==> config.mk <==
export PLATFORM = asap7
export DESIGN_NAME = johnson_count_param
export DESIGN_NICKNAME = d
export VERILOG_FILES = /design/src/rtl/johnson_count_param.sv
export SDC_FILE = /design/constraint.sdc
export NUM_CORES = 1
export LEC_CHECK = 0
export BUFFER_PORTS_ARGS = -buffer_cell BUFx2_ASAP7_75t_R
export CAP_MARGIN = 25
export CORE_MARGIN = 2.5
export CORE_UTILIZATION = 55
export CORNER = BC
export DETAILED_ROUTE_END_ITERATION = 12
export GPL_TIMING_DRIVEN = 0
export PLACE_DENSITY = 0.87
export SLEW_MARGIN = 20
export SYNTH_ARGS = -nofsm -noshare
export SYNTH_HDL_FRONTEND = slang
export SYNTH_SLANG_ARGS = --single-unit
==> constraint.sdc <==
# times in ps, capacitances in fF
create_clock -name clk -period 490 [get_ports clk]
set_clock_uncertainty 20 [all_clocks]
set_input_delay 73.5 -clock clk [delete_from_list [all_inputs] [get_ports clk]]
set_output_delay 73.5 -clock clk [all_outputs]
set_load 3 [all_outputs]
==> src/rtl/johnson_count_param.sv <==
// Parametrised Johnson counter with enable, up/down direction and parallel load.
// Decodes the state into a binary phase index with a wrap pulse and self-corrects illegal states.
module johnson_count_param #(
   parameter int WIDTH = 8,
   parameter int PW    = $clog2(2 * WIDTH)
) (
   input  logic             clk,
   input  logic             r,
   input  logic             en,
   input  logic             up,
   input  logic             load,
   input  logic [WIDTH-1:0] load_val,
   output logic [WIDTH-1:0] out,
   output logic [PW-1:0]    phase,
   output logic             wrap,
   output logic             err
);

   logic [WIDTH-1:0] out_reg, out_next;
   logic [PW-1:0]    phase_reg, phase_next;
   logic             wrap_reg, wrap_next;
   logic             err_reg, err_next;
   logic [WIDTH-2:0] out_diff, ld_diff;
   logic             out_legal, ld_legal;

   // A legal Johnson state has at most one boundary between adjacent bits.
   for (genvar gi = 0; gi < WIDTH - 1; gi++) begin : g_diff
      assign out_diff[gi] = out_reg[gi] ^ out_reg[gi+1];
      assign ld_diff[gi]  = load_val[gi] ^ load_val[gi+1];
   end

   assign out_legal = ($countones(out_diff) <= 1);
   assign ld_legal  = ($countones(ld_diff) <= 1);

   // Low-ones states sit in the first half of the sequence, high-ones states in the second.
   function automatic logic [PW-1:0] johnson_index(input logic [WIDTH-1:0] v);
      int ones;
      ones = $countones(v);
      if (ones == 0)
         return '0;
      else if (v[0])
         return PW'(ones);
      else
         return PW'(2 * WIDTH - ones);
   endfunction

   always_comb begin
      out_next  = out_reg;
      wrap_next = 1'b0;
      err_next  = 1'b0;
      if (!out_legal) begin
         out_next = '0;
         err_next = 1'b1;
      end else if (load) begin
         if (ld_legal)
            out_next = load_val;
         else
            err_next = 1'b1;
      end else if (en) begin
         if (up) begin
            out_next  = {out_reg[WIDTH-2:0], ~out_reg[WIDTH-1]};
            wrap_next = (phase_reg == PW'(2 * WIDTH - 1));
         end else begin
            out_next  = {~out_reg[0], out_reg[WIDTH-1:1]};
            wrap_next = (phase_reg == '0);
         end
      end
      phase_next = johnson_index(out_next);
   end

   always_ff @(posedge clk) begin
      if (r) begin
         out_reg   <= '0;
         phase_reg <= '0;
         wrap_reg  <= 1'b0;
         err_reg   <= 1'b0;
      end else begin
         out_reg   <= out_next;
         phase_reg <= phase_next;
         wrap_reg  <= wrap_next;
         err_reg   <= err_next;
      end
   end

   assign out   = out_reg;
   assign phase = phase_reg;
   assign wrap  = wrap_reg;
   assign err   = err_reg;

endmodule

# Word-level counts from Yosys, hierarchy flattened
# Cells that the tools add are included.
[word_totals]
mem_bits_ro = 0
reg_bits = 14
mem_bits_rw = 0
memories = 0
out_inout_bits = 14
latchBits = 0
input_bits = 13
wordCells = 59
[classes]
mul = 0
eq_ne = 1
reduce_logical = 4
magnitude_cmp = 2
div_mod_pow = 0
bitwise_logic = 18
muxes = 10
add_sub_neg = 20
shifts = 0
[op_table]
columns = ["op", "n"]
rows = [
  ["8-bit two-way mux", 5],
  ["32-bit logical NOT", 1],
  ["1-bit by 1-bit adder with 2-bit output", 10],
  ["1-bit bitwise XOR", 14],
  ["2-bit by 2-bit adder with 3-bit output", 4],
  ["3-bit by 3-bit adder with 4-bit output", 3],
  ["4-bit by 1-bit less-or-equal comparator with 1-bit output (second input constant)", 2],
  ["2-bit by 1-bit adder with 3-bit output", 2],
  ["4-bit == test (second input constant)", 1],
  ["4-bit logical NOT", 1],
  ["1-bit two-way mux", 4],
  ["4-bit two-way mux", 1],
  ["1-bit inverter", 4],
  ["4-bit OR reduction", 1],
  ["1-bit by 4-bit subtractor with 4-bit output (first input constant)", 1],
  ["2-bit OR reduction", 1],
]

# Depth between registers and ports, before layout
# Gate-level depths: netlist (run 1).
[depth]
depth_word = 13
mapped_depth = 17
mapped_depth_nobuf = 15

# Worst setup path before layout (run 1)
# OpenSTA, ideal clock, no wires.
[synth_path]
path_type = "input to register"
start = "in load_val[7]"
end = "reg phase_reg[2] (netlist: phase[2])"
required_ps = 459.7
path_buffers = 0
path_stages = 15
setup_slack_ps = 11.5
setup_ps = 10.3
arrival_time_ps = 448.2
cell_sequence = "XNOR2x2 -> MAJx2 -> AOI221x1 -> NAND2x1 -> OA211x2 -> OR3x1 -> AO21x1 -> OA21x2 -> MAJx2 -> FAx1 -> AND3x1 -> AND5x1 -> OR3x1 -> NOR2x1 -> OR4x1"
[synth_between]
elab_chain_cells = 12
elab_cells_between_ends = 18
classes_between = "add/sub: 10; order compare: 1; mux: 4; bitwise: 1; reduce/logical: 2"
[synth_rtl]
columns = ["element", "line", "text"]
rows = [
  ["from (decl)", "12", "input logic [WIDTH-1:0] load_val,"],
  ["1-bit bitwise XOR", "29", "assign ld_diff[gi] = load_val[gi] ^ load_val[gi+1];"],
  ["2-bit by 1-bit adder with 3-bit output (implied by the code)", "33", "assign ld_legal = ($countones(ld_diff) <= 1);"],
  ["3-bit by 3-bit adder with 4-bit output (implied by the code)", "33", ""],
  ["4-bit by 1-bit less-or-equal comparator with 1-bit output", "33", ""],
  ["8-bit two-way mux (*)", "55", "if (ld_legal)"],
  ["8-bit two-way mux (*)", "54", "end else if (load) begin"],
  ["8-bit two-way mux (*)", "51", "if (!out_legal) begin"],
  ["1-bit by 1-bit adder with 2-bit output (implied by the code)", "38", "ones = $countones(v);"],
  ["2-bit by 2-bit adder with 3-bit output (implied by the code)", "38", ""],
  ["3-bit by 3-bit adder with 4-bit output (implied by the code)", "38", ""],
  ["1-bit by 4-bit subtractor with 4-bit output / 32-bit logical NOT (equally long branches)", "44, 39", ""],
  ["4-bit two-way mux / 2-bit OR reduction (equally long branches)", "--", ""],
  ["to (signal assigned)", "79", "phase_reg <= phase_next;"],
  ["to (decl)", "20", "logic [PW-1:0] phase_reg, phase_next;"],
]
# Mark *: on every way between the ends. The rest lies on a longest branch, timed or not.
# A chain may end at the register's enable or synchronous reset.

# Final worst setup path (run 1)
[layout_path]
start = "in load_val[3]"
end = "reg phase_reg[2] (netlist: phase[2])"
[layout_between]
elab_chain_cells = 13
elab_cells_between_ends = 20
classes_between = "add/sub: 11; order compare: 1; mux: 4; bitwise: 2; reduce/logical: 2"
[layout_rtl]
columns = ["element", "line"]
rows = [
  ["1-bit bitwise XOR", "29"],
  ["1-bit by 1-bit adder with 2-bit output (implied by the code)", "33"],
  ["2-bit by 2-bit adder with 3-bit output (implied by the code)", "33"],
  ["3-bit by 3-bit adder with 4-bit output (implied by the code)", "33"],
  ["4-bit by 1-bit less-or-equal comparator with 1-bit output", "33"],
  ["8-bit two-way mux (*)", "55"],
  ["8-bit two-way mux (*)", "54"],
  ["8-bit two-way mux (*)", "51"],
  ["1-bit by 1-bit adder with 2-bit output (implied by the code)", "38"],
  ["2-bit by 2-bit adder with 3-bit output (implied by the code)", "38"],
  ["3-bit by 3-bit adder with 4-bit output (implied by the code)", "38"],
  ["1-bit by 4-bit subtractor with 4-bit output / 32-bit logical NOT (equally long branches)", "44, 39"],
  ["4-bit two-way mux / 2-bit OR reduction (equally long branches)", "--"],
]
# Marks and branches as above.

==> metrics.yaml, run 1 <==
power:
  max-vdd-ir-drop_mv: 3.84
  p_int_mw: 0.292
  p_comb_share_pct: 76.9
  switching_power_mw: 0.203
  p_leak_nw: 16.2
  p_seq_share_pct: 17.5
  power_density_nw_per_um2: 19900
  p_clk_share_pct: 5.6
  switching_share_pct: 40.9
sta:
  slew_headroom_pct: 77.9
  drv_slew: 0
  fmax_mhz: 2150
  setup-tns-final_ps: 0
  rsz0062_at_grt: "false"
  max_slew.worst_pin.slew_ps: 70.6
  period_share_pct: 94.8
  period_minus_slack_ps: 465
  hold_viol: 0
  finalSetupViolations: 0
logic_synthesis:
  synth_top_area_share_pct: 19.2
  ys_top_cells_by_area: "DFFHQNx1 19%, OA211x2 9.9%, AO21x1 7.0%, AND2x2 6.6%, INVx1 6.4%"
  syn_avg_cell_area_um2: 0.110
  synth_nets: 207
  synth_top_area_cell: "DFFHQNx1"
  synthDistinctLibCells: 32
  netlist_instances: 193
  netlist_area_um2: 21.3
  ys_seq_area_share_pct: 19.2
  async_reset_ff_share_pct: 0
  ys_seq_elements: 14
  ys.flop_type: "DFFHQNx1"
  ys_warn_count: 1
cells_and_area:
  n_antenna_cell: 0
  design_area_um2: 24.9
  syn_to_final_growth_pct: 17.0
  final_cell_mix: "35 x BUFx2, 31 x INVx1, 18 x OA211x2, 17 x AO21x1, 16 x AND2x2"
  drive_gt1_share_pct: 43.8
  largest_reg_flops: 8
  postLayoutCoreUtil_pct: 68.1
  final_nets: 239
  final_common_cell: "BUFx2"
global_routing:
  grt_usage_pct: 4.49
  grt_max_degree: 11
  grt_pass1_wl_um: 750
  grt_pass1_vias: 1666
  overflow: 0
die:
  initial_core_util_pct: 58.2
  die-width_um: 11.2
  die_y_um: 11.2
  die-area_um2: 126
  core_um2: 36.6
  fp-row-count: 22
  io_pins: 27
worst_hold_path:
  hp-start: "r"
  hold_path_depth: 2
  hold_end: "err"
  hold_path.class: "in2reg"
clocking:
  cts_root_buffer: "BUFx2"
  numClockSinks: 14
  clk_pin_slew_worst_paths_ps: 18
  clkLatencyLatePin_ps: 32
  clk_path_buf_depth: 2
  htreeDepth: 1
  numCtsBuffers: 3
  cts_tree: "built"
flow_run:
  cap_violations: 0
setup_path:
  reg2reg_depth: 18
  critical_path_class: "in2reg"
  endpoint_kind: "register"
  worstSetupStartpointType: "input port"
  reg2reg_slack_ps: 44
  arrival_ps: 475
  rr_startpoint: "out[1]"
  critPathRequiredTime_ps: 500
  crit_fanout: 8
  r2r_end: "phase[2]"
placement:
  port_buffers: 25
  placed_area_um2: 24.4
  hpwl_um: 392
  routabilityCongestion: 0.495
routing:
  drtIter0Drc: 48
  routed-via-count: 1806
  wl_m3_um: 236
  drc: 0
  wl_per_cell_um: 1.75
  totalWireLength_um: 470
  wl_m2_um: 165
  first_pass_iters: 3
  vias_per_cell: 6.74
  detail-route-antenna-nets: 0
  dr_wl_m4_um: 48
outcome:
  outcome: "finished clean"
synth_stat cells, types with 4 or more instances:
library cell  number
NAND2x1           11
AND2x2            16
INVx1             31
BUFx2              7
OR3x1              9
MAJx2              4
XOR2x2             7
OA21x2             5
AO21x1            17
AND4x1             6
OA211x2           18
DFFHQNx1          14
AND3x1             4
NOR2x1            15
XNOR2x2            4
what timing repair did:
item,4_1_cts,5_1_grt
setup endpoints to repair,0,1
gates resized for setup,0,0
setup buffers,0,2
hold buffers,0,0
worst max-delay path by stage:
| stage | from | end | slack, ps | depth (start not counted) |
|---|---|---|---|---|
| final | load_val[3] | phase[2] | 25 | 16 |
| after global placement | load_val[4] | phase[2] | -34 | 16 |
| after detailed placement | load_val[3] | phase[2] | -36 | 16 |
| after floorplan | load_val[7] | phase[2] | 12 | 15 |
| after CTS | load_val[3] | phase[2] | 3 | 16 |
| after global routing | load_val[3] | phase[2] | 17 | 16 |
area by class of cell:
| type | instances | area, um2 |
|---|---|---|
| multi-input combinational | 140 | 15.2 |
| sequential | 14 | 4.08 |
| timing repair buffer | 27 | 2.00 |
| fill | 204 | 11.7 |
| clock buffer | 4 | 0.335 |
| inverter | 31 | 1.36 |
| tap | 44 | 1.28 |
| buffer | 8 | 0.598 |
stage by stage:
stage | power, mW | setup slack [ps] | cells | hold WS, ps
floorplan | 0.401 | 11.5 | 193 | 39.0
global placement | 0.446 | -34.0 | 262 | 39.5
detailed placement | 0.448 | -36.3 | 262 | 40.3
CTS | 0.476 | 2.51 | 266 | 38.8
global route | 0.511 | 16.6 | 268 | 38.6
finish | 0.495 | 25.5 | 268 | 39.6
power by group through the flow:
stage,Combinational (mW),Clock [mW],Sequential (mW)
after floorplan,0.315,0,0.0865
after global placement,0.358,0,0.0885
after detailed placement,0.360,0,0.0886
after CTS,0.361,0.0274,0.0867
after global routing,0.395,0.0286,0.0874
final,0.381,0.0276,0.0867
worst max-delay path: stages:
cell and delay [ps]:
BUFx2 16, XOR2x1 23, MAJx2 23, AOI221x1 33, NAND2x1 28, OA211x2 31
OR3x1 28, AO21x1 20, OA21x2 13, MAJx2 22, FAx1 48, BUFx3 18
OR2x2 16, OR5x1 37, AND4x1 16, OR4x1 26
cell families after synthesis:
family | after synthesis | share of synthesized area [%]
simple gates | 71 | 30.7
compound gates | 52 | 28.4
buf+inv | 39 | 9.18
flops | 14 | 19.2
xor+xnor | 12 | 9.12
fa+ha+maj | 5 | 3.43
routing by layer:
layer / part of all wire (%) / global-route usage (%) / up-vias
M4: 10 / 0.931 / 17
M1: - / - / 729
M5: 4.0 / 1.71 / 0
M3: 50 / 9.63 / 121
M7: 0 / 0 / -
M2: 35 / 9.29 / 939
M6: 0 / 0 / 0
Note: power is estimated with default switching activity, not from simulation.
==> run 2: changes to the inputs <==
--- a/config.mk
+++ b/config.mk
@@ -5,6 +5,7 @@
 export SDC_FILE = /design/constraint.sdc
 export NUM_CORES = 1
 export LEC_CHECK = 0
+export ABC_AREA = 1
 export BUFFER_PORTS_ARGS = -buffer_cell BUFx2_ASAP7_75t_R
 export CAP_MARGIN = 25
 export CORE_MARGIN = 2.5
@@ -12,7 +13,7 @@
 export CORNER = BC
 export DETAILED_ROUTE_END_ITERATION = 12
 export GPL_TIMING_DRIVEN = 0
-export PLACE_DENSITY = 0.87
+export PLACE_DENSITY = 0.86
 export SLEW_MARGIN = 20
 export SYNTH_ARGS = -nofsm -noshare
 export SYNTH_HDL_FRONTEND = slang
==> metrics.yaml, run 2 <==
power:
  p_comb_share_pct: 75.1  # -1.8 points
  p_leak_nw: 17.7  # +9.7%
  power_density_nw_per_um2: 13400  # -33%
  p_int_mw: 0.191  # -35%
  p_clk_share_pct: 7.2  # +1.6 points
  p_seq_share_pct: 17.6  # about the same
  max-vdd-ir-drop_mv: 2.21  # -42%
  switching_share_pct: 50.9  # +10 points
  switching_power_mw: 0.198  # -2.2%
logic_synthesis:
  netlist_area_um2: 24.8  # +17%
  netlist_instances: 228  # +18%
  ys_seq_area_share_pct: 16.5  # -2.7 points
  synth_top_area_share_pct: 16.5  # -2.7 points
  synth_top_area_cell: "DFFHQNx1"
  synthDistinctLibCells: 31  # -3.1%
  ys_warn_count: 1  # unchanged
  syn_avg_cell_area_um2: 0.109  # -1.4%
  ys_top_cells_by_area: "DFFHQNx1 16%, OAI21x1 12%, AOI21x1 8.5%, NAND2x1 8.5%, NOR2x1 8.1%"
  ys_top_cells_by_count: "35 x INVx1, 25 x OAI21x1, 24 x NAND2x1"
  synth_nets: 242  # +17%
  ys.flop_type: "DFFHQNx1"
  async_reset_ff_share_pct: 0  # unchanged
  ys_seq_elements: 14  # unchanged
  post-synth-top-count-cell: "INVx1"
setup_path:
  critical_path_class: "in2reg"
  cp_slowest_cell: "FAx1"
  rr_startpoint: "out[1]"
  reg2reg_depth: 18  # unchanged
  critical_path.cell_chain: "BUFx2, XNOR2x2, NAND2x2, AOI21x1, OAI21x1, NAND2x2, AOI21x1, OAI21x1, BUFx6f, AO21x1, OAI21x1, AND2x2, INVx2, MAJx2, MAJx2, FAx1, BUFx3, XOR2x2, INVx1, OAI21x1, OAI21x1, AOI21x1"
  crit_fanout: 10  # +2
  r2r_end: "phase[1]"
  endpoint_kind: "register"
  cpPeakStageDelay_ps: 34  # -13 ps
  arrival_ps: 476  # +2 ps
  crit_top_cell: "OAI21x1"
  worstSetupStartpointType: "input port"
  critPathRequiredTime_ps: 491  # -9 ps
  reg2reg_slack_ps: 52  # +9 ps
clocking:
  numCtsBuffers: 3  # unchanged
  htreeDepth: 1  # unchanged
  clk_pin_slew_worst_paths_ps: 20  # +2 ps
  cts-hold-fix-buffers: 0  # unchanged
  numClockSinks: 14  # unchanged
  clkLatencyLatePin_ps: 32  # about the same
  cts_root_buffer: "BUFx2"
  clk_path_buf_depth: 2  # unchanged
  cts_tree: "built"
sta:
  fin_ws_ps: 15.0  # -10.5 ps
  rsz0062_at_grt: "false"
  fmax_mhz: 2110  # -2.2%
  setup-tns-final_ps: 0  # unchanged
  period_share_pct: 96.9  # +2.2 points
  max_slew.worst_pin.slew_ps: 58.6  # -12.1 ps
  finalSetupViolations: 0  # unchanged
  period_minus_slack_ps: 475  # +10.5 ps
  drv_slew: 0  # unchanged
  hold_viol: 0  # unchanged
  slew_headroom_pct: 81.7  # +3.8 points
die:
  die-area_um2: 137  # +9.0%
  initial_core_util_pct: 57.6  # -0.58 points
  io_pins: 27  # unchanged
  fp-row-count: 24  # +9.1%
  core_um2: 43.0  # +18%
  die-width_um: 11.7  # +4.4%
  die_y_um: 11.7  # +4.4%
worst_hold_path:
  hold_path_depth: 2  # unchanged
  hp-start: "r"
  hold_end: "out[7]"
  hold_path.class: "in2reg"
placement:
  routabilityCongestion: 0.537  # +8.5%
  placed_area_um2: 28.2  # +15%
  port_buffers: 22  # -12%
  post-place-ws_ps: -65.9  # -29.6 ps
  dp_cells: 298  # +14%
  hpwl_um: 431  # +10%
routing:
  vias_per_cell: 6.32  # -6.2%
  routed-via-count: 1954  # +8.2%
  wl_per_cell_um: 1.64  # -6.3%
  first_pass_iters: 4  # +1
  drtIter0Drc: 37  # -23%
  totalWireLength_um: 508  # +8.1%
  drc: 0  # unchanged
  detail-route-antenna-nets: 0  # unchanged
global_routing:
  grt_pass1_vias: 1843  # +11%
  grt_max_degree: 11  # unchanged
  grt_usage_pct: 4.52  # +0.027 points
  overflow: 0  # unchanged
  grt_pass1_wl_um: 812  # +8.3%
cells_and_area:
  stdcell_count: 309  # +15%
  final_nets: 276  # +15%
  postLayoutCoreUtil_pct: 67.6  # -0.45 points
  syn_to_final_growth_pct: 17.4
  design_area_um2: 29.1  # +17%
  n_antenna_cell: 0  # unchanged
  largest_reg_flops: 8  # unchanged
  drive_gt1_share_pct: 31.0  # -13 points
  final_cell_mix: "33 x INVx1, 33 x BUFx2, 25 x OAI21x1, 24 x NAND2x1, 23 x NOR2x1"
flow_run:
  cap_violations: 0  # unchanged
outcome:
  outcome: "finished clean"
-- run 2: final cells by class --
class / count / area (um2)
Tap cell: 48 / 1.40
Clock buffer: 4 / 0.335
Inverter: 38 / 1.74
Timing Repair Buffer: 29 / 2.22
Buffer: 11 / 1.25
Fill cell: 249 / 13.9
Sequential cell: 14 / 4.08
Multi-Input combinational cell: 165 / 18.1
-- run 2: worst max path at each step --
stage	start	slack (ps)	end
final	load_val[4]	15	phase[1]
after detailed placement	load_val[6]	-66	phase[3]
after floorplan	load_val[2]	-18	phase[3]
after global routing	load_val[4]	4	phase[3]
after CTS	load_val[6]	4	phase[1]
after global placement	load_val[6]	-59	phase[3]
-- run 2: metal layers --
metal  share of wire [%]  global-route usage, %  wire [um]  vias to the layer above
M6                     0                      0          0                        0
M1                     -                      -          -                      817
M3                    50                   9.32        253                      102
M2                    37                   9.36        186                     1015
M4                   7.9                  0.965         40                       20
M5                   5.5                   2.15         28                        0
M7                     0                      0          0                        -
-- run 2: power groups by stage --
| stage | combinational, mW | sequential (mW) | clock (mW) |
|---|---|---|---|
| 2_1_floorplan | 0.246 | 0.0695 | 0 |
| 3_3_place_gp | 0.277 | 0.0702 | 0 |
| 3_5_place_dp | 0.279 | 0.0704 | 0 |
| 4_1_cts | 0.289 | 0.0685 | 0.0282 |
| 5_1_grt | 0.305 | 0.0691 | 0.0297 |
| 6_report | 0.292 | 0.0686 | 0.0282 |
-- run 2: stage by stage --
step	power, mW	hold WS, ps
after floorplan	0.316	41.4
after global placement	0.347	45.1
after detailed placement	0.350	46.6
after CTS	0.386	32.6
after global routing	0.403	31.7
final	0.389	32.8
-- run 2: what timing repair did --
item,in CTS,in global routing
pin swaps,1,1
setup buffers,2,5
setup endpoints to repair,4,4
resized for setup,0,0
-- run 2: critical path: cells and delay by family --
family	cells	cell delay, ps
compound gates	9	137
xor+xnor	2	58
fa+ha+maj	3	75
buf+inv	5	80
simple gates	3	46
-- run 2: cell families after synthesis --
kind of cell | count (synthesis) | share of synthesized area (%)
xor+xnor | 9 | 5.94
compound gates | 84 | 37.5
flops | 14 | 16.5
fa+ha+maj | 3 | 1.88
buf+inv | 49 | 10.6
simple gates | 69 | 27.6
